--- config.mk ---
export PLATFORM = ihp-sg13g2
export DESIGN_NAME = sound_wave_channel
export DESIGN_NICKNAME = d
export VERILOG_FILES = /design/src/rtl/sound_pkg.sv /design/src/rtl/sound_length_counter.sv /design/src/rtl/sound_wave_channel.sv
export SDC_FILE = /design/constraint.sdc
export NUM_CORES = 1
export LEC_CHECK = 0
export BUFFER_PORTS_ARGS = -buffer_cell sg13g2_buf_2
export CAP_MARGIN = 20
export CORE_MARGIN = 20
export CORE_UTILIZATION = 55
export DETAILED_ROUTE_END_ITERATION = 10
export PLACE_DENSITY = 0.77
export SYNTH_ARGS = -nofsm -noshare
export SYNTH_HDL_FRONTEND = slang
export SYNTH_SLANG_ARGS = --single-unit
export TNS_END_PERCENT = 100
--- constraint.sdc ---
create_clock -name I_CLK -period 3.4 [get_ports I_CLK]
set_clock_uncertainty 0.05 [all_clocks]
set_input_delay 0.17 -clock I_CLK [delete_from_list [all_inputs] [get_ports I_CLK]]
set_output_delay 0.17 -clock I_CLK [all_outputs]
set_load 0.01 [all_outputs]
--- src/rtl/sound_pkg.sv ---
// sound_pkg: shared register offsets, volume codes and read-back masks for the sound channels
package sound_pkg;
   localparam logic [15:0] NR30_OFS = 16'd0;
   localparam logic [15:0] NR31_OFS = 16'd1;
   localparam logic [15:0] NR32_OFS = 16'd2;
   localparam logic [15:0] NR33_OFS = 16'd3;
   localparam logic [15:0] NR34_OFS = 16'd4;
   localparam logic [15:0] NUM_REGS = 16'd5;
   typedef enum logic [1:0] {VOL_MUTE, VOL_FULL, VOL_HALF, VOL_QUARTER} vol_e;
   // Unused/write-only bits read back as ones.
   localparam logic [7:0] NR30_RMASK = 8'h7F;
   localparam logic [7:0] NR31_RMASK = 8'hFF;
   localparam logic [7:0] NR32_RMASK = 8'h9F;
   localparam logic [7:0] NR33_RMASK = 8'hFF;
   localparam logic [7:0] NR34_RMASK = 8'hBF;
   function automatic logic [7:0] vol_scale(input logic [7:0] s, input vol_e v);
      return v == VOL_MUTE ? 8'd0 : v == VOL_FULL ? s : v == VOL_HALF ? s >> 1 : s >> 2;
   endfunction
endpackage

--- src/rtl/sound_length_counter.sv ---
// sound_length_counter: reusable length down-counter that silences a channel at zero
//   clk, rst          clock, asynchronous active-high reset
//   load, load_value  synchronous load, wins over a tick in the same cycle
//   tick, en          decrement strobe and length enable
//   count, expire     current count; expire marks the 1 -> 0 decrement
module sound_length_counter #(
   parameter int W = 9
) (
   input  logic         clk,
   input  logic         rst,
   input  logic         load,
   input  logic [W-1:0] load_value,
   input  logic         tick,
   input  logic         en,
   output logic [W-1:0] count,
   output logic         expire
);
   assign expire = tick && en && count == W'(1);
   always_ff @(posedge clk or posedge rst)
      if (rst) count <= '0;
      else if (load) count <= load_value;
      else if (tick && en && count != '0) count <= count - W'(1);
endmodule

--- src/rtl/sound_wave_channel.sv ---
// sound_wave_channel: wave-table sound channel with register/wave-RAM bus, length counter and volume shift
//   I_CLK, I_RESET             clock, asynchronous active-high reset
//   I_TICK, I_LEN_TICK         frequency-timer strobe and 256 Hz length strobe
//   I_IOREG_*                  register bus, active-low strobes
//   O_IOREG_RDATA, O_IOREG_HIT combinational read data and read-hit flag
//   O_CH_ON, O_WAVEFORM        channel active and registered output sample
module sound_wave_channel
   import sound_pkg::*;
#(
   parameter int          SAMPLE_BITS = 4,
   parameter int          DEPTH       = 32,
   parameter int          OUT_W       = 20,
   parameter logic [15:0] REG_BASE    = 16'hFF1A,
   parameter logic [15:0] WAVE_BASE   = 16'hFF30
) (
   input  logic             I_CLK,
   input  logic             I_RESET,
   input  logic             I_TICK,
   input  logic             I_LEN_TICK,
   input  logic [15:0]      I_IOREG_ADDR,
   input  logic [7:0]       I_IOREG_WDATA,
   input  logic             I_IOREG_WE_L,
   input  logic             I_IOREG_RE_L,
   output logic [7:0]       O_IOREG_RDATA,
   output logic             O_IOREG_HIT,
   output logic             O_CH_ON,
   output logic [OUT_W-1:0] O_WAVEFORM
);
   localparam int PW  = $clog2(DEPTH);
   localparam int NB  = DEPTH * SAMPLE_BITS / 8;
   localparam int AW  = $clog2(NB);
   localparam int NIB = SAMPLE_BITS == 4 ? 1 : 0;
   localparam int WSH = OUT_W - SAMPLE_BITS - 2;
   logic [7:0] ram [NB];
   logic dac_en, len_en, on, we, reg_hit, wave_hit;
   logic wr30, wr31, wr32, wr33, wr34, trig, len_load, len_expire;
   vol_e vol;
   logic [15:0] reg_off, wave_off;
   logic [AW-1:0] wave_idx;
   logic [10:0] freq, timer;
   logic [PW-1:0] ptr, nptr;
   logic [SAMPLE_BITS-1:0] sbuf, nsample, vsample;
   logic [8:0] len_cnt, len_value;
   logic [OUT_W-1:0] wave_q;
   assign we       = !I_IOREG_WE_L;
   assign reg_off  = I_IOREG_ADDR - REG_BASE;
   assign wave_off = I_IOREG_ADDR - WAVE_BASE;
   assign reg_hit  = reg_off < NUM_REGS;
   assign wave_hit = wave_off < 16'(NB);
   assign wave_idx = AW'(wave_off);
   assign wr30 = we && reg_hit && reg_off == NR30_OFS;
   assign wr31 = we && reg_hit && reg_off == NR31_OFS;
   assign wr32 = we && reg_hit && reg_off == NR32_OFS;
   assign wr33 = we && reg_hit && reg_off == NR33_OFS;
   assign wr34 = we && reg_hit && reg_off == NR34_OFS;
   assign trig = wr34 && I_IOREG_WDATA[7] && dac_en;
   // 4-bit samples: even index is the high nibble of its byte.
   assign nptr    = ptr + PW'(1);
   assign nsample = SAMPLE_BITS'(ram[AW'(nptr >> NIB)] >> ((NIB == 1 && !nptr[0]) ? 4 : 0));
   assign vsample = SAMPLE_BITS'(vol_scale(8'(sbuf), vol));
   // A trigger landing on the expiring length tick still reloads the full length.
   assign len_load  = wr31 || (trig && (len_cnt == 9'd0 || len_expire));
   assign len_value = wr31 ? 9'd256 - {1'b0, I_IOREG_WDATA} : 9'd256;
   sound_length_counter #(.W(9)) u_len (
      .clk(I_CLK), .rst(I_RESET), .load(len_load), .load_value(len_value),
      .tick(I_LEN_TICK), .en(len_en), .count(len_cnt), .expire(len_expire)
   );
   assign O_IOREG_RDATA = wave_hit ? ram[wave_idx] :
                          !reg_hit ? 8'h00 :
                          reg_off == NR30_OFS ? ({dac_en, 7'd0} | NR30_RMASK) :
                          reg_off == NR31_OFS ? NR31_RMASK :
                          reg_off == NR32_OFS ? ({1'b0, vol, 5'd0} | NR32_RMASK) :
                          reg_off == NR33_OFS ? NR33_RMASK :
                          ({1'b0, len_en, 6'd0} | NR34_RMASK);
   assign O_IOREG_HIT = (reg_hit || wave_hit) && !I_IOREG_RE_L;
   assign O_CH_ON     = on && dac_en;
   assign O_WAVEFORM  = O_CH_ON ? wave_q : '0;
   always_ff @(posedge I_CLK or posedge I_RESET)
      if (I_RESET) begin
         dac_en <= 1'b0;
         len_en <= 1'b0;
         vol    <= VOL_MUTE;
         freq   <= '0;
         on     <= 1'b0;
         timer  <= '0;
         ptr    <= '0;
         sbuf   <= '0;
         wave_q <= '0;
         for (int i = 0; i < NB; i++) ram[i] <= 8'h00;
      end else begin
         if (we && wave_hit) ram[wave_idx] <= I_IOREG_WDATA;
         if (wr30) dac_en <= I_IOREG_WDATA[7];
         if (wr32) vol <= vol_e'(I_IOREG_WDATA[6:5]);
         if (wr33) freq[7:0] <= I_IOREG_WDATA;
         if (wr34) begin
            freq[10:8] <= I_IOREG_WDATA[2:0];
            len_en     <= I_IOREG_WDATA[6];
         end
         on <= (wr30 && !I_IOREG_WDATA[7]) ? 1'b0 : trig ? 1'b1 : len_expire ? 1'b0 : on;
         if (trig) begin
            timer <= {I_IOREG_WDATA[2:0], freq[7:0]};
            ptr   <= '0;
            sbuf  <= '0;
         end else if (on && I_TICK) begin
            if (timer == 11'h7FF) begin
               timer <= freq;
               ptr   <= nptr;
               sbuf  <= nsample;
            end else timer <= timer + 11'd1;
         end
         wave_q <= OUT_W'(vsample) << WSH;
      end
endmodule
--- ihp-sg13g2_excerpts/config.mk ---
# Excerpt of ihp-sg13g2/config.mk
# The design's config.mk overrides what is set with ?=.
export DONT_USE_CELLS += \
sg13g2_lgcp_1 \
sg13g2_sighold \
sg13g2_slgcp_1 \
sg13g2_dfrbp_2
export IO_PLACER_V ?= Metal2
export IO_PLACER_H ?= Metal3
export MIN_ROUTING_LAYER    ?= Metal2
export MAX_ROUTING_LAYER    ?= Metal5
--- ihp-sg13g2_excerpts/tech.lef ---
# Excerpt of ihp-sg13g2/lef/sg13g2_tech.lef
LAYER Metal2
  TYPE ROUTING ;
  DIRECTION VERTICAL ;
  PITCH 0.48 ;
  WIDTH 0.20 ;
END Metal2
LAYER Metal3
  TYPE ROUTING ;
  DIRECTION HORIZONTAL ;
  PITCH 0.42 ;
  WIDTH 0.20 ;
END Metal3
LAYER Metal4
  TYPE ROUTING ;
  DIRECTION VERTICAL ;
  PITCH 0.48 ;
  WIDTH 0.20 ;
END Metal4
LAYER Metal5
  TYPE ROUTING ;
  DIRECTION HORIZONTAL ;
  PITCH 0.42 ;
  WIDTH 0.20 ;
END Metal5
# Excerpt of ihp-sg13g2/lef/sg13g2_stdcell.lef
SITE CoreSite
  CLASS CORE ;
  SIZE 0.48 BY 3.78 ;
END CoreSite
--- ihp-sg13g2_excerpts/setRC.tcl ---
# Excerpt of ihp-sg13g2/setRC.tcl
# Resistance in kohm and capacitance in pF, per um of wire. Final timing uses extracted values instead.
set_layer_rc -layer Metal2 -resistance 2.53519E-03 -capacitance 1.69121E-04
set_layer_rc -layer Metal3 -resistance 1.54329E-03 -capacitance 1.82832E-04
set_layer_rc -layer Metal4 -resistance 6.31424E-04 -capacitance 1.66454E-04
set_layer_rc -layer Metal5 -resistance 6.84051E-04 -capacitance 8.57431E-05
set_wire_rc -signal -resistance 2.07259E-03 -capacitance 1.73072E-04
set_wire_rc -clock -resistance 2.48603E-03 -capacitance 1.44812E-04
--- ihp-sg13g2_excerpts/cells.lib ---
/* Parts of the Liberty data used for synthesis and timing (excerpt, values as in the source). It
   holds, for a selection of cell families, the type with the most total area after synthesis of run
   1. Some cells of the worst setup path after layout of run 1 are included. Some of that path's
   arcs have their delay table, with only the index points near the path's slews and loads. Where
   several tables fit an arc's edges, the slowest sets its delay; tables that set no delay on this
   path are left out. Everything else is left out. */
/* ihp-sg13g2/lib/sg13g2_stdcell_typ_1p20V_25C.lib */
library (sg13g2_stdcell_typ_1p20V_25C) {
  delay_model : table_lookup;
  capacitive_load_unit (1,pf);
  leakage_power_unit : "1pW";
  time_unit : "1ns";
  voltage_unit : "1V";
  nom_temperature : 25;
  nom_voltage : 1.2;
  operating_conditions (sg13g2_stdcell_typ_1p20V_25C) {
    process : 1;
    temperature : 25;
    voltage : 1.2;
  }
  lu_table_template (TIMING_DELAY_7x7ds1) {
    variable_1 : input_net_transition;
    variable_2 : total_output_net_capacitance;
  }
  cell (sg13g2_a221oi_1) {
    area : 14.5152;
    pin (Y) {
      direction : "output";
      function : "!((A1*A2)+(B1*B2)+C1)";
      max_capacitance : 0.3;
      timing () {
        related_pin : "B2";
        timing_sense : negative_unate;
        timing_type : combinational;
        when : "(A1 * !A2 * B1 * !C1)";
        cell_rise (TIMING_DELAY_7x7ds1) {
          index_1 ("0.0966, 0.174, 0.3294");
          index_2 ("0.001, 0.0234");
          values ( \
            "0.136267, 0.33759", \
            "0.157489, 0.364341", \
            "0.190059, 0.415989" \
          );
        }
      }
    }
    pin (A1) {
      direction : "input";
      capacitance : 0.00296655;
    }
    pin (A2) {
      direction : "input";
      capacitance : 0.00300247;
    }
    pin (B1) {
      direction : "input";
      capacitance : 0.00292453;
    }
    pin (B2) {
      direction : "input";
      capacitance : 0.00302059;
    }
    pin (C1) {
      direction : "input";
      capacitance : 0.0028559;
    }
  }
  cell (sg13g2_buf_1) {
    area : 7.2576;
    cell_leakage_power : 110.317;
    pin (X) {
      direction : "output";
      function : "A";
      max_capacitance : 0.3;
      timing () {
        related_pin : "A";
        timing_sense : positive_unate;
        timing_type : combinational;
        cell_rise (TIMING_DELAY_7x7ds1) {
          index_1 ("0.0966, 0.174, 0.3294");
          index_2 ("0.0234, 0.039, 0.0648");
          values ( \
            "0.149228, 0.192875, 0.26469", \
            "0.170779, 0.214343, 0.286279", \
            "0.202704, 0.246186, 0.317797" \
          );
        }
      }
    }
    pin (A) {
      direction : "input";
      capacitance : 0.00226339;
    }
  }
  cell (sg13g2_dfrbpq_1) {
    area : 48.9888;
    cell_leakage_power : 510.516;
    pin (Q) {
      direction : "output";
      function : "IQ";
      max_capacitance : 0.3;
      timing () {
        related_pin : "CLK";
        timing_sense : non_unate;
        timing_type : rising_edge;
        cell_rise (TIMING_DELAY_7x7ds1) {
          index_1 ("0.0186, 0.0966");
          index_2 ("0.0234, 0.039");
          values ( \
            "0.221556, 0.264872", \
            "0.259702, 0.303134" \
          );
        }
      }
    }
    pin (CLK) {
      direction : "input";
      capacitance : 0.00276968;
    }
    pin (D) {
      direction : "input";
      capacitance : 0.00141962;
    }
    pin (RESET_B) {
      direction : "input";
      capacitance : 0.00508666;
    }
    ff (IQ,IQN) {
      clear : "RESET_B'";
      clocked_on : "CLK";
      next_state : "D";
    }
  }
  cell (sg13g2_mux2_1) {
    area : 18.144;
    cell_leakage_power : 246.339;
    pin (X) {
      direction : "output";
      function : "(!S*A0)+(S*A1)";
      max_capacitance : 0.3;
    }
    pin (A0) {
      direction : "input";
      capacitance : 0.00278055;
    }
    pin (A1) {
      direction : "input";
      capacitance : 0.00288461;
    }
    pin (S) {
      direction : "input";
      capacitance : 0.00505031;
    }
  }
  cell (sg13g2_nand2_1) {
    area : 7.2576;
    cell_leakage_power : 81.2456;
    pin (Y) {
      direction : "output";
      function : "!(A*B)";
      max_capacitance : 0.3;
    }
    pin (A) {
      direction : "input";
      capacitance : 0.00288593;
    }
    pin (B) {
      direction : "input";
      capacitance : 0.00297812;
    }
  }
  cell (sg13g2_nor4_1) {
    area : 10.8864;
    pin (Y) {
      direction : "output";
      function : "!(A+B+C+D)";
      max_capacitance : 0.3;
      timing () {
        related_pin : "B";
        timing_sense : negative_unate;
        timing_type : combinational;
        cell_rise (TIMING_DELAY_7x7ds1) {
          index_1 ("0.0186, 0.0966");
          index_2 ("0.001, 0.0234");
          values ( \
            "0.110973, 0.377816", \
            "0.136035, 0.404107" \
          );
        }
      }
      timing () {
        related_pin : "D";
        timing_sense : negative_unate;
        timing_type : combinational;
        cell_fall (TIMING_DELAY_7x7ds1) {
          index_1 ("0.0966, 0.174");
          index_2 ("0.001, 0.0234");
          values ( \
            "0.0511428, 0.123533", \
            "0.0647452, 0.158773" \
          );
        }
      }
    }
    pin (A) {
      direction : "input";
      capacitance : 0.00298675;
    }
    pin (B) {
      direction : "input";
      capacitance : 0.003003;
    }
    pin (C) {
      direction : "input";
      capacitance : 0.00297233;
    }
    pin (D) {
      direction : "input";
      capacitance : 0.00283259;
    }
  }
  cell (sg13g2_o21ai_1) {
    area : 9.072;
    cell_leakage_power : 126.64;
    pin (Y) {
      direction : "output";
      function : "!((A1+A2)*B1)";
      max_capacitance : 0.3;
    }
    pin (A1) {
      direction : "input";
      capacitance : 0.00337155;
    }
    pin (A2) {
      direction : "input";
      capacitance : 0.0033406;
    }
    pin (B1) {
      direction : "input";
      capacitance : 0.00320963;
    }
  }
  cell (sg13g2_xnor2_1) {
    area : 14.5152;
    pin (Y) {
      direction : "output";
      function : "!(A^B)";
      max_capacitance : 0.3;
      timing () {
        related_pin : "A";
        timing_sense : non_unate;
        timing_type : combinational;
        cell_rise (TIMING_DELAY_7x7ds1) {
          index_1 ("0.174, 0.3294");
          index_2 ("0.0234, 0.039, 0.0648");
          values ( \
            "0.246367, 0.337443, 0.486359", \
            "0.295512, 0.392438, 0.544284" \
          );
        }
      }
    }
    pin (A) {
      direction : "input";
      capacitance : 0.00562179;
    }
    pin (B) {
      direction : "input";
      capacitance : 0.00508831;
    }
  }
}
# == Use of the excerpt's cells after synthesis of run 1 ==
# synth_cell_usage
lib_cell,n,area_um2
dfrbpq_1,177,8671.0
mux2_1,147,2667.2
o21ai_1,100,907.2
nand2_1,67,486.3
buf_1,57,413.7
a221oi_1,18,261.3
xnor2_1,11,159.7
nor4_1,14,152.4
types not in the excerpt (31),381,4985.3
total,972,18703.9

# == Worst setup path after layout of run 1, arc by arc ==
# Extracted parasitics: loads include the wires, and delays are computed at the effective capacitance, not at the whole load.
# layout_launch
path_type,reg2reg
launch_clock_arrival_ns,0.3642
# layout_path_arcs
lib_cell,pins,edge_in_out,wire_delay_in_ns,input_slew_ns,fanout,output_load_pF,cell_delay_ns
dfrbpq_1,CLK->Q,rise->rise,0.0000,0.0289,4,0.0254,0.2318
buf_1,A->X,rise->rise,0.0008,0.1091,8,0.0466,0.2168
xnor2_1,A->Y,rise->rise,0.0010,0.1947,8,0.0552,0.4380
nor2_1,B->Y,rise->fall,0.0009,0.4731,8,0.0582,0.3718
a221oi_1,B2->Y,fall->rise,0.0007,0.2773,1,0.0042,0.2108
nor2b_1,B_N->Y,rise->rise,0.0000,0.1447,1,0.0104,0.1739
nor4_1,D->Y,rise->fall,0.0002,0.1168,1,0.0078,0.0785
nor4_1,B->Y,fall->rise,0.0001,0.0776,1,0.0032,0.1562
# layout_path_end
t_arrival_ns,2.2457
t_required_ns,3.5778
slack_ns,1.3320

==> results.md, run 1 <==
* Status: finished with violations
* Failing checks: fanout limit
* Die footprint at 50400 um^2
* PortBufs at 43
* Share of the synthesized area in the top cell type at 0.464
* Count leader, synth: dfrbpq_1
* WP buf/inv at 1
* First-pass GRT wire length at 59.5 mm
* CTS H-tree lvls at 5
* CTS clk-pin slew, worst paths at roughly 30 ps
* Post-synth top cells: dfrbpq_1, mux2_1, o21ai_1
* Register area share after synthesis at 0.464
* Max Buffers Root-to-Sink at 3
* Power, Total at 5.08 mW
* CP max FO at 8
* Total number of vias at around 8000
* Max-slew headroom at 0.766
* CP arrival at approximately 2300 ps
* Pins over their fanout limit at 1
* VDD IR-drop max at between 5000 and 6000 uV
* GRT overflow at 0
* Top_reg_cell synth: dfrbpq_1
* Antenna diodes at 0
* Number of global-route vias before repair at 8077
* Post-synth cell types at 39
* CTS root buf: buf_8
* Filler instances at ~1600
* Final #Nets at 1109
* Area contributors post-synth: dfrbpq_1, mux2_1, mux4_1, o21ai_1, nand2_1
* Part of the cycle the worst path needs at 0.608
* Min Tclk post-route at 2070 ps
* Worst Path Required at between 3000 and 4000 ps
* Mapped cell area at between 15000 and 20000 um^2
* Crit-path slowest cell: xnor2_1
* CP top delay family: simple AND/OR/NAND/NOR gates
* RSZ-0062 raised after global routing: false
* Initial Util at 0.561
* Final setup TNS at 0 ps
* Crit path capture type: register
* DRT Pass-1 Iters at 4
* CTS Sinks at ~180
* Core area at between 30000 and 40000 um^2
* Ports at 60
* Pin count of the biggest net entering global routing at 17
* CP cell instances: buf_1, xnor2_1, nor2_1, a221oi_1, nor2b_1, nor4_1, nor4_1
* Starting DRT DRC Count at 516
* Initial antenna violation count at 0
* Vias per cell at 7.34
* Die Ht at between 200 and 250 um
* Synth Instances at a little under 1000
* Std-Cell Rows at 48
* Final setup fails at 0
* #FFs+latches synth at about 180
* GPL Wtd Cong at just under 0.6
* Most used cell, CP: nor4_1
* Post-route cell area at 20600 um^2
* Final Hold Viols at 0
* Slew Viols, Final at 0
* Least-Margin Pin Slew at 587 ps
* Layout area overhead at 9.96%
* Warnings, synthesis at 1
* CTS tree: built
* Setup CP Type: reg -> reg
* DP Area at 19000 um^2
* Cell taking the most area after synthesis: dfrbpq_1
* Die width at around 220 um
* GRT Total Usage at 0.102
* Slowest stage delay, CP at approximately 440 ps
* Tapcell count at 0
* Max-Cap Viols at 0
* Residual DRC at 0
* Hold Crit Class: in -> reg
* CTS Buf Count at between 40 and 50
* Ratio of cells with drive above 1 in the final layout at 0.0971
* Post-Route WL at a little under 40 mm
* CP startpoint kind: register
* Static leakage at 933 nW
* Post-CTS Setup Repair Bufs at 0
* Detail Route Antenna Nets at 0
* Avg Cell Area, Syn at 19.2 um^2
* Max Freq at around 480 MHz
* Dpl hpwl at just under 30 mm
* Worst skew pair latency at about 380 ps
* Wire per inst at between 30 and 40 um
* Power per cell area at about 250 nW/um^2
report_power, final:
group          switching (mW)  total (mW)  internal (mW)
clock                   0.697        2.11           1.41
sequential           0.000362        2.81           2.81
combinational          0.0933       0.168         0.0745
flip-flops by register name, indices dropped and copies added (netlist names):
name and count:
len_en 1, on 1, ptr 5, vol 2, sbuf 4, ram 128, wave_q 4, dac_en 1
u_len.count 9, timer 11, freq 11
stage by stage:
step / setup slack (ps) / std cells / utilization / hold slack (ps)
final: 1330 / 1092 / 0.617 / 16.2
after global routing: 1280 / 1092 / 0.617 / 5.93
after CTS: 1400 / 1092 / 0.617 / 0.409
after detailed placement: 1240 / 1027 / 0.569 / 230
after global placement: 1290 / 1027 / 0.569 / 221
after floorplan: 1440 / 987 / - / 212
cells by family (layout without fill, tap and decap cells):
| family | Yosys count | count (layout) | synth area share |
|---|---|---|---|
| mux | 193 | 193 | 0.236 |
| simple gates | 271 | 271 | 0.130 |
| xor+xnor | 18 | 18 | 0.0140 |
| buf+inv | 140 | 245 | 0.0631 |
| compound gates | 172 | 172 | 0.0926 |
| flops | 177 | 177 | 0.464 |
| other cells | 1 | 16 | 0.000388 |
path summary, 6_finish.rpt:
path                                   from  endpoint  slack (ps)  cells past startpoint
max in group asynchronous           I_RESET  ram[110]        2210                      6
max                                  ptr[0]   sbuf[3]        1330                      7
min                        I_IOREG_WDATA[3]   freq[3]          20                      2
min reg2reg                         freq[5]  timer[5]         240                      2
max reg2reg                          ptr[0]   sbuf[3]        1330                      7
min in group asynchronous           I_RESET    ptr[0]          70                      2
cell type report:
class | instances | area, um^2 | share of cell area
tie cells | 16 | 116 | 0.00565
repair buffers | 150 | 1180 | 0.0572
multi-input cells | 654 | 8850 | 0.430
clock buffers | 49 | 1500 | 0.0731
clock inverters | 15 | 81.6 | 0.00397
flip-flops and latches | 177 | 8670 | 0.422
inverters | 31 | 172 | 0.00838
routing by layer:
layer	wire, um	vias to the layer above	share of wire	GRT usage
Metal1	-	3862	-	-
Metal2	18600	3844	0.48	0.242
Metal3	18600	310	0.48	0.172
Metal4	1740	4	0.045	0.00252
Metal5	28	-	0.00072	0
cells in the final DEF, fill, tap and decap left out, types with 17 or more instances in the layout:
| master | netlist | layout |
|---|---|---|
| buf_8 | 4 | 33 |
| a22oi_1 | 19 | 19 |
| mux4_1 | 46 | 46 |
| a21oi_1 | 25 | 25 |
| nand2_1 | 67 | 67 |
| buf_2 | 36 | 43 |
| inv_1 | 30 | 44 |
| dfrbpq_1 | 177 | 177 |
| mux2_1 | 147 | 147 |
| o21ai_1 | 100 | 100 |
| and2_1 | 21 | 21 |
| a221oi_1 | 18 | 18 |
| nand3_1 | 17 | 17 |
| nand2b_1 | 33 | 33 |
| buf_1 | 57 | 106 |
| nor2_1 | 49 | 49 |
worst register-to-register path: cells and delay by family, from the launching register on:
| family | cells | stage delay [ps] |
|---|---|---|
| buffers and inverters | 1 | 220 |
| AND/OR/NAND/NOR | 4 | 780 |
| AO/OA/AOI/OAI | 1 | 210 |
| flip-flops | 1 | 230 |
| XOR/XNOR | 1 | 440 |
what timing repair did:
item / 4_1_cts / 5_1_grt
hold buffers: 1 / 0
resized for setup: 0 / 0
endpoints found under the hold margin: 2 / 0
Note: power is estimated with default switching activity, not from simulation.
==> inputs of run 2 (changes only) <==
Settings changed: CORE_UTILIZATION 55 to 61, PLACE_DENSITY 0.77 to 0.81.
Clock period 3.4 ns to 2.15 ns, I/O delays scaled along.
==> results.md, run 2 (synthesis results as in run 1) <==
* Status: finished with violations
* Failing checks: fanout limit
* Min Tclk post-route at 1730 ps (-337 ps)
* Crit path capture type: register
* GPL Wtd Cong at 0.528 (-9.2%)
* Final setup TNS at 0 ps (unchanged)
* Die width at 215 um (-4.1%)
* Wire per inst at 35.1 um (-1.4%)
* Biggest regs: ram: 128 flops, freq: 11 flops, timer: 11 flops
* Ratio of cells with drive above 1 in the final layout at 0.104 (+0.00736)
* DP Area at 19200 um^2 (+1.4%)
* Least-Margin Pin Slew at 462 ps (-126 ps)
* Filler instances at 1228 (-23%)
* Hold Crit Class: in -> reg
* Pin count of the biggest net entering global routing at 17 (unchanged)
* Setup CP Type: reg -> reg
* Switching power of the nets at 1.25 mW (+59%)
* CTS tree: built
* R2R Setup Slk at 420 ps (-910 ps)
* VDD IR-drop max at 3880 uV (-27%)
* First-pass GRT wire length at 60.2 mm (+1.1%)
* CTS clk-pin slew, worst paths at 30 ps (about the same)
* Share of power burned in registers at 0.552 (about the same)
* Post-Route WL at 39.7 mm (+2.0%)
* CP arrival at 1910 ps (-340 ps)
* Die footprint at 46300 um^2 (-8.1%)
* RSZ-0062 raised after global routing: false
* DRT Pass-1 Iters at 5 (+1)
* CTS H-tree lvls at 5 (unchanged)
* CTS root buf: buf_8
* Total number of vias at 8280 (+3.2%)
* Pre-CTS WS at 360 ps (-881 ps)
* Final setup fails at 0 (unchanged)
* Most common cell after layout, fill and taps aside: dfrbpq_1
* PortBufs at 43 (unchanged)
* Initial Util at 0.629 (+0.0686)
* Number of global-route vias before repair at 8327 (+3.1%)
* Tapcell count at 0 (unchanged)
* Max Buffers Root-to-Sink at 3 (unchanged)
* Core area at 29700 um^2 (-11%)
* Final Hold Viols at 0 (unchanged)
* GRT overflow at 0 (unchanged)
* Layout area overhead at 11.8%
* Detail Route Antenna Nets at 0 (unchanged)
* Post-route cell area at 20900 um^2 (+1.7%)
* Static leakage at 705 nW (-25%)
* Pins over their fanout limit at 1 (unchanged)
* Switching Share at 0.156 (+0.000292)
* CP max FO at 8 (unchanged)
* Max Freq at 578 MHz (+19%)
* Largest register FFs at 128 (unchanged)
* Ports at 60 (unchanged)
* Post-CTS Setup Repair Bufs at 0 (unchanged)
* Part of the cycle the worst path needs at 0.805 (+0.197)
* Worst Path Required at 2330 ps (-1250 ps)
* Max-Cap Viols at 0 (unchanged)
* Std-Cell Rows at 45 (-6.3%)
* Slew Viols, Final at 0 (unchanged)
* Final #Nets at 1147 (+3.4%)
* CTS Sinks at 177 (unchanged)
* CP startpoint kind: register
* Top reg by flops: ram
* Final Worst Setup Slack at 419 ps (-913 ps)
* Clock Power Share at 0.414 (about the same)
* Dpl hpwl at 29.5 mm (+0.29%)
* Residual DRC at 0 (unchanged)
* Vias per cell at 7.33 (-0.23%)
* Die Ht at 215 um (-4.1%)
* CTS Buf Count at 49 (unchanged)
* Combinational power share at 0.034 (about the same)
* Max-slew headroom at 0.816 (+0.0501)
* Initial antenna violation count at 0 (unchanged)
* Most frequent cells in the layout: dfrbpq_1, mux2_1, buf_1, o21ai_1, nand2_1
* Starting DRT DRC Count at 564 (+9.3%)
* Worst skew pair latency at 380 ps (about the same)
* Power per cell area at 385 nW/um^2 (+56%)
* Pint at 6.79 mW (+58%)
* Antenna diodes at 0 (unchanged)
* GRT Total Usage at 0.115 (+0.0125)
## run 2: cell count changes in the layout (fill, tap and decap cells not counted), sizes merged
cell,before,now
buf,198,231
dlygate4sd3,1,6
## run 2: final cells by class
cell class / count / area (um^2) / share of cell area
multi-input cells: 654 / 8850 / 0.423
flip-flops and latches: 177 / 8670 / 0.415
repair buffers: 188 / 1520 / 0.0726
clock buffers: 49 / 1500 / 0.0719
inverters: 31 / 172 / 0.00824
tie cells: 16 / 116 / 0.00555
clock inverters: 15 / 81.6 / 0.00390
## run 2: power by group through the flow
stage	combinational (mW)	clock (mW)	sequential [mW]
after floorplan	0.187	0	4.49
after global placement	0.260	0	4.48
after detailed placement	0.261	0	4.48
after CTS	0.269	3.33	4.44
after global routing	0.289	3.48	4.44
final	0.273	3.33	4.44
## run 2: per-stage QoR
stage	hold slack [ps]	std cells	total power, mW	util
2_1_floorplan	200	987	4.68	-
3_3_place_gp	221	1060	4.74	0.647
3_5_place_dp	229	1060	4.74	0.647
4_1_cts	1.61	1130	8.04	0.704
5_1_grt	17.3	1130	8.21	0.704
6_report	21.3	1130	8.05	0.704
## run 2: path summary, 6_finish.rpt
path                            start  cells past startpoint        to
max                          timer[0]                      6  timer[5]
min                        I_LEN_TICK                      5        on
max reg2reg                  timer[0]                      6  timer[5]
min reg2reg                   freq[6]                      2  timer[6]
max in group asynchronous     I_RESET                      5   ram[44]
min in group asynchronous     I_RESET                      3  ram[121]
## run 2: critical path, cell delays in order (launching register included)
cell	delay, ps
dfrbpq_1	230
nand4_1	180
nor4_1	310
nand2_1	360
o21ai_1	270
nand2_1	120
o21ai_1	60
## run 2: metal layers
metal / routed length (um) / global-route usage / vias to the layer above
Metal5: 7 / 0 / -
Metal4: 2370 / 0.00347 / 4
Metal3: 18800 / 0.189 / 385
Metal2: 18500 / 0.276 / 3949
Metal1: - / - / 3942
## run 2: timing repair
item | CTS | global route
setup endpoints to repair | 0 | 0
hold buffers | 6 | 0
resized for setup | 0 | 0
endpoints found under the hold margin | 19 | 0
==> inputs of run 3 (changes only) <==
Settings changed: ABC_AREA set to 1.
Clock period 2.15 ns to 1.7 ns, I/O delays scaled along.
==> results.md, run 3 <==
* R2R Setup Slk at 80 ps (-340 ps)
* Hold Startpoint: I_LEN_TICK
* Ratio of cells with drive above 1 in the final layout at 0.134 (+0.0292)
* Post-synth top cells: nand2_1, dfrbpq_1, o21ai_1
* WP buf/inv at 2 (+2)
* Max Freq at 618 MHz (+7.0%)
* CTS Buf Count at 49 (unchanged)
* Die width at 215 um (unchanged)
* RSZ-0062 raised after global routing: false
* Avg Cell Area, Syn at 14.3 um^2 (-26%)
* GRT Total Usage at 0.126 (+0.0111)
* CP arrival at 1830 ps (-80 ps)
* Count leader, synth: nand2_1
* Detail Route Antenna Nets at 0 (unchanged)
* Initial Util at 0.629 (unchanged)
* Hold Crit Class: in -> reg
* First-pass GRT wire length at 67.3 mm (+12%)
* Static leakage at 637 nW (-9.6%)
* CTS tree: built
* Final setup TNS at 0 ps (unchanged)
* Cell taking the most area after synthesis: dfrbpq_1
* GPL Wtd Cong at 0.543 (+3.0%)
* Area contributors post-synth: dfrbpq_1, nand2_1, o21ai_1, nand3_1, nand2b_1
* Biggest regs: ram: 128 flops, freq: 11 flops, timer: 11 flops
* Crit path capture type: register
* Top reg by flops: ram
* Mapped cell area at 18700 um^2 (unchanged)
* FF-to-FF End: sbuf[0]
* CP top delay family: simple AND/OR/NAND/NOR gates
* Die footprint at 46300 um^2 (unchanged)
* Ports at 60 (unchanged)
* Final Hold Viols at 0 (unchanged)
* VDD IR-drop max at 17300 uV (+350%)
* Total number of vias at 10400 (+25%)
* Post-Route WL at 43.8 mm (+10%)
* CTS root buf: buf_8
* Residual DRC at 0 (unchanged)
* Post-synth cell types at 30 (-23%)
* Worst Path Required at 1910 ps (-420 ps)
* Pins over their fanout limit at 1 (unchanged)
* Failing checks: fanout limit
* Std-Cell Rows at 45 (unchanged)
* R2r worst-path depth at 12 (+6)
* #FFs+latches synth at 177 (unchanged)
* Warnings, synthesis at 1 (unchanged)
* Crit-path slowest cell: dfrbpq_1
* Slowest stage delay, CP at 210 ps (-150 ps)
* Largest register FFs at 128 (unchanged)
* CP max FO at 8 (unchanged)
* Max Buffers Root-to-Sink at 3 (unchanged)
* Min Tclk post-route at 1620 ps (-113 ps)
* Register area share after synthesis at 0.464 (about the same)
* Antenna diodes at 0 (unchanged)
* Vias per cell at 6.80 (-7.2%)
* Number of global-route vias before repair at 9981 (+20%)
* Final #Nets at 1544 (+35%)
* CTS H-tree lvls at 5 (unchanged)
* Max-slew headroom at 0.848 (+0.0317)
* Critical Path Stages at 12 (+6)
* Layout area overhead at 16.1%
* Die Ht at 215 um (unchanged)
* Hold Path Depth at 6 (+1)
* CTS Sinks at 177 (unchanged)
* Most frequent cells in the layout: nand2_1, dfrbpq_1, o21ai_1, nand3_1, buf_1
* PortBufs at 43 (unchanged)
* Share of the synthesized area in the top cell type at 0.464 (about the same)
* Least-Margin Pin Slew at 382 ps (-79.5 ps)
* CTS clk-pin slew, worst paths at 30 ps (about the same)
* Pin count of the biggest net entering global routing at 17 (unchanged)
* Most used cell, CP: nand3_1
* Filler instances at 1349 (+9.9%)
* CP cell instances: nand3_1, nand2b_1, nand2_1, buf_2, buf_1, nand2b_1, nand3_1, nand3_1, nand3_1, nand3_1, nand3_1, nand2_1
* Final setup fails at 0 (unchanged)
* Core area at 29700 um^2 (unchanged)
* Worst skew pair latency at 380 ps (about the same)
* Register Area at 8670 um^2 (about the same)
* Status: finished with violations
* RR Startpoint: ptr[1]
* Tapcell count at 0 (unchanged)
* Initial antenna violation count at 0 (unchanged)
* Multi-input logic area at 8720 um^2 (-1.5%)
* Starting DRT DRC Count at 813 (+44%)
* Final Util at 0.731 (+0.0269)
* Max-Cap Viols at 0 (unchanged)
* Dpl hpwl at 32.5 mm (+10%)
* GRT overflow at 0 (unchanged)
* Synth Instances at 1305 (+34%)
* Most common cell after layout, fill and taps aside: nand2_1
* Top_reg_cell synth: dfrbpq_1
* Setup CP Type: reg -> reg
* Wire per inst at 28.7 um (-18%)
* Part of the cycle the worst path needs at 0.952 (+0.147)
* Power per cell area at 466 nW/um^2 (+21%)
* DRT Pass-1 Iters at 5 (unchanged)
* Worst Hold Path EP: u_len.count[7]
* Slew Viols, Final at 0 (unchanged)
* CP startpoint kind: register
==> run 3: metal layers <==
metal	global-route usage	wire length [um]	vias to the layer above
Metal3	0.210	20300	585
Metal4	0.00203	3380	11
Metal1	-	-	4978
Metal2	0.302	20000	4812
Metal5	0	78	-
==> run 3: stage by stage <==
step	setup slack, ps	hold WS, ps	area [um^2]	total power [mW]	std cells
floorplan	211	134	18800	5.80	1320
global placement	78.8	226	19900	5.91	1448
detailed placement	51.7	232	19900	5.92	1448
CTS	63.1	6.52	21600	10.1	1521
global route	0.818	25.1	21700	10.3	1527
finish	81.9	58.1	21700	10.1	1527
==> run 3: report_power, final <==
part	switching, mW	internal [mW]	total [mW]
registers	0.00109	5.60	5.60
clock network	1.40	2.82	4.22
logic	0.214	0.0830	0.297
total	1.62	8.50	10.1
==> run 3: how the worst max path moves through the flow <==
stage               slack, ps        endpoint             from
detailed placement         50         ram[67]  I_IOREG_ADDR[7]
global route              0.8         sbuf[3]           ptr[1]
CTS                        60  u_len.count[0]   u_len.count[0]
global placement           80  u_len.count[4]   u_len.count[0]
finish                     80         sbuf[0]           ptr[1]
floorplan                 210         sbuf[0]         timer[0]
==> run 3: area by class of cell <==
type	count	share of cell area
multi-input cells	955	0.401
flip-flops and latches	177	0.400
repair buffers	246	0.101
clock buffers	49	0.0693
inverters	69	0.0191
tie cells	16	0.00535
clock inverters	15	0.00376
==> run 3: kinds of logic after synthesis <==
group,count (synthesis),share of synthesized area
flip-flops,177,0.464
AND/OR/NAND/NOR,648,0.305
buffers and inverters,172,0.0706
AO/OA/AOI/OAI,293,0.150
XOR/XNOR,14,0.0109
other,1,0.000388
==> run 3: timing repair <==
item,in CTS,in global routing
resized for setup,0,11
hold endpoints to repair,21,4
setup buffers,0,4
hold buffers,9,2
endpoints found under the setup margin,0,16
==> run 3: tightest hold or removal path, cell delays in order <==
cell and delay, ps:
buf_2 60, nand2_1 60, inv_1 50, nand3b_1 90, nand3_1 60, a21oi_1 60
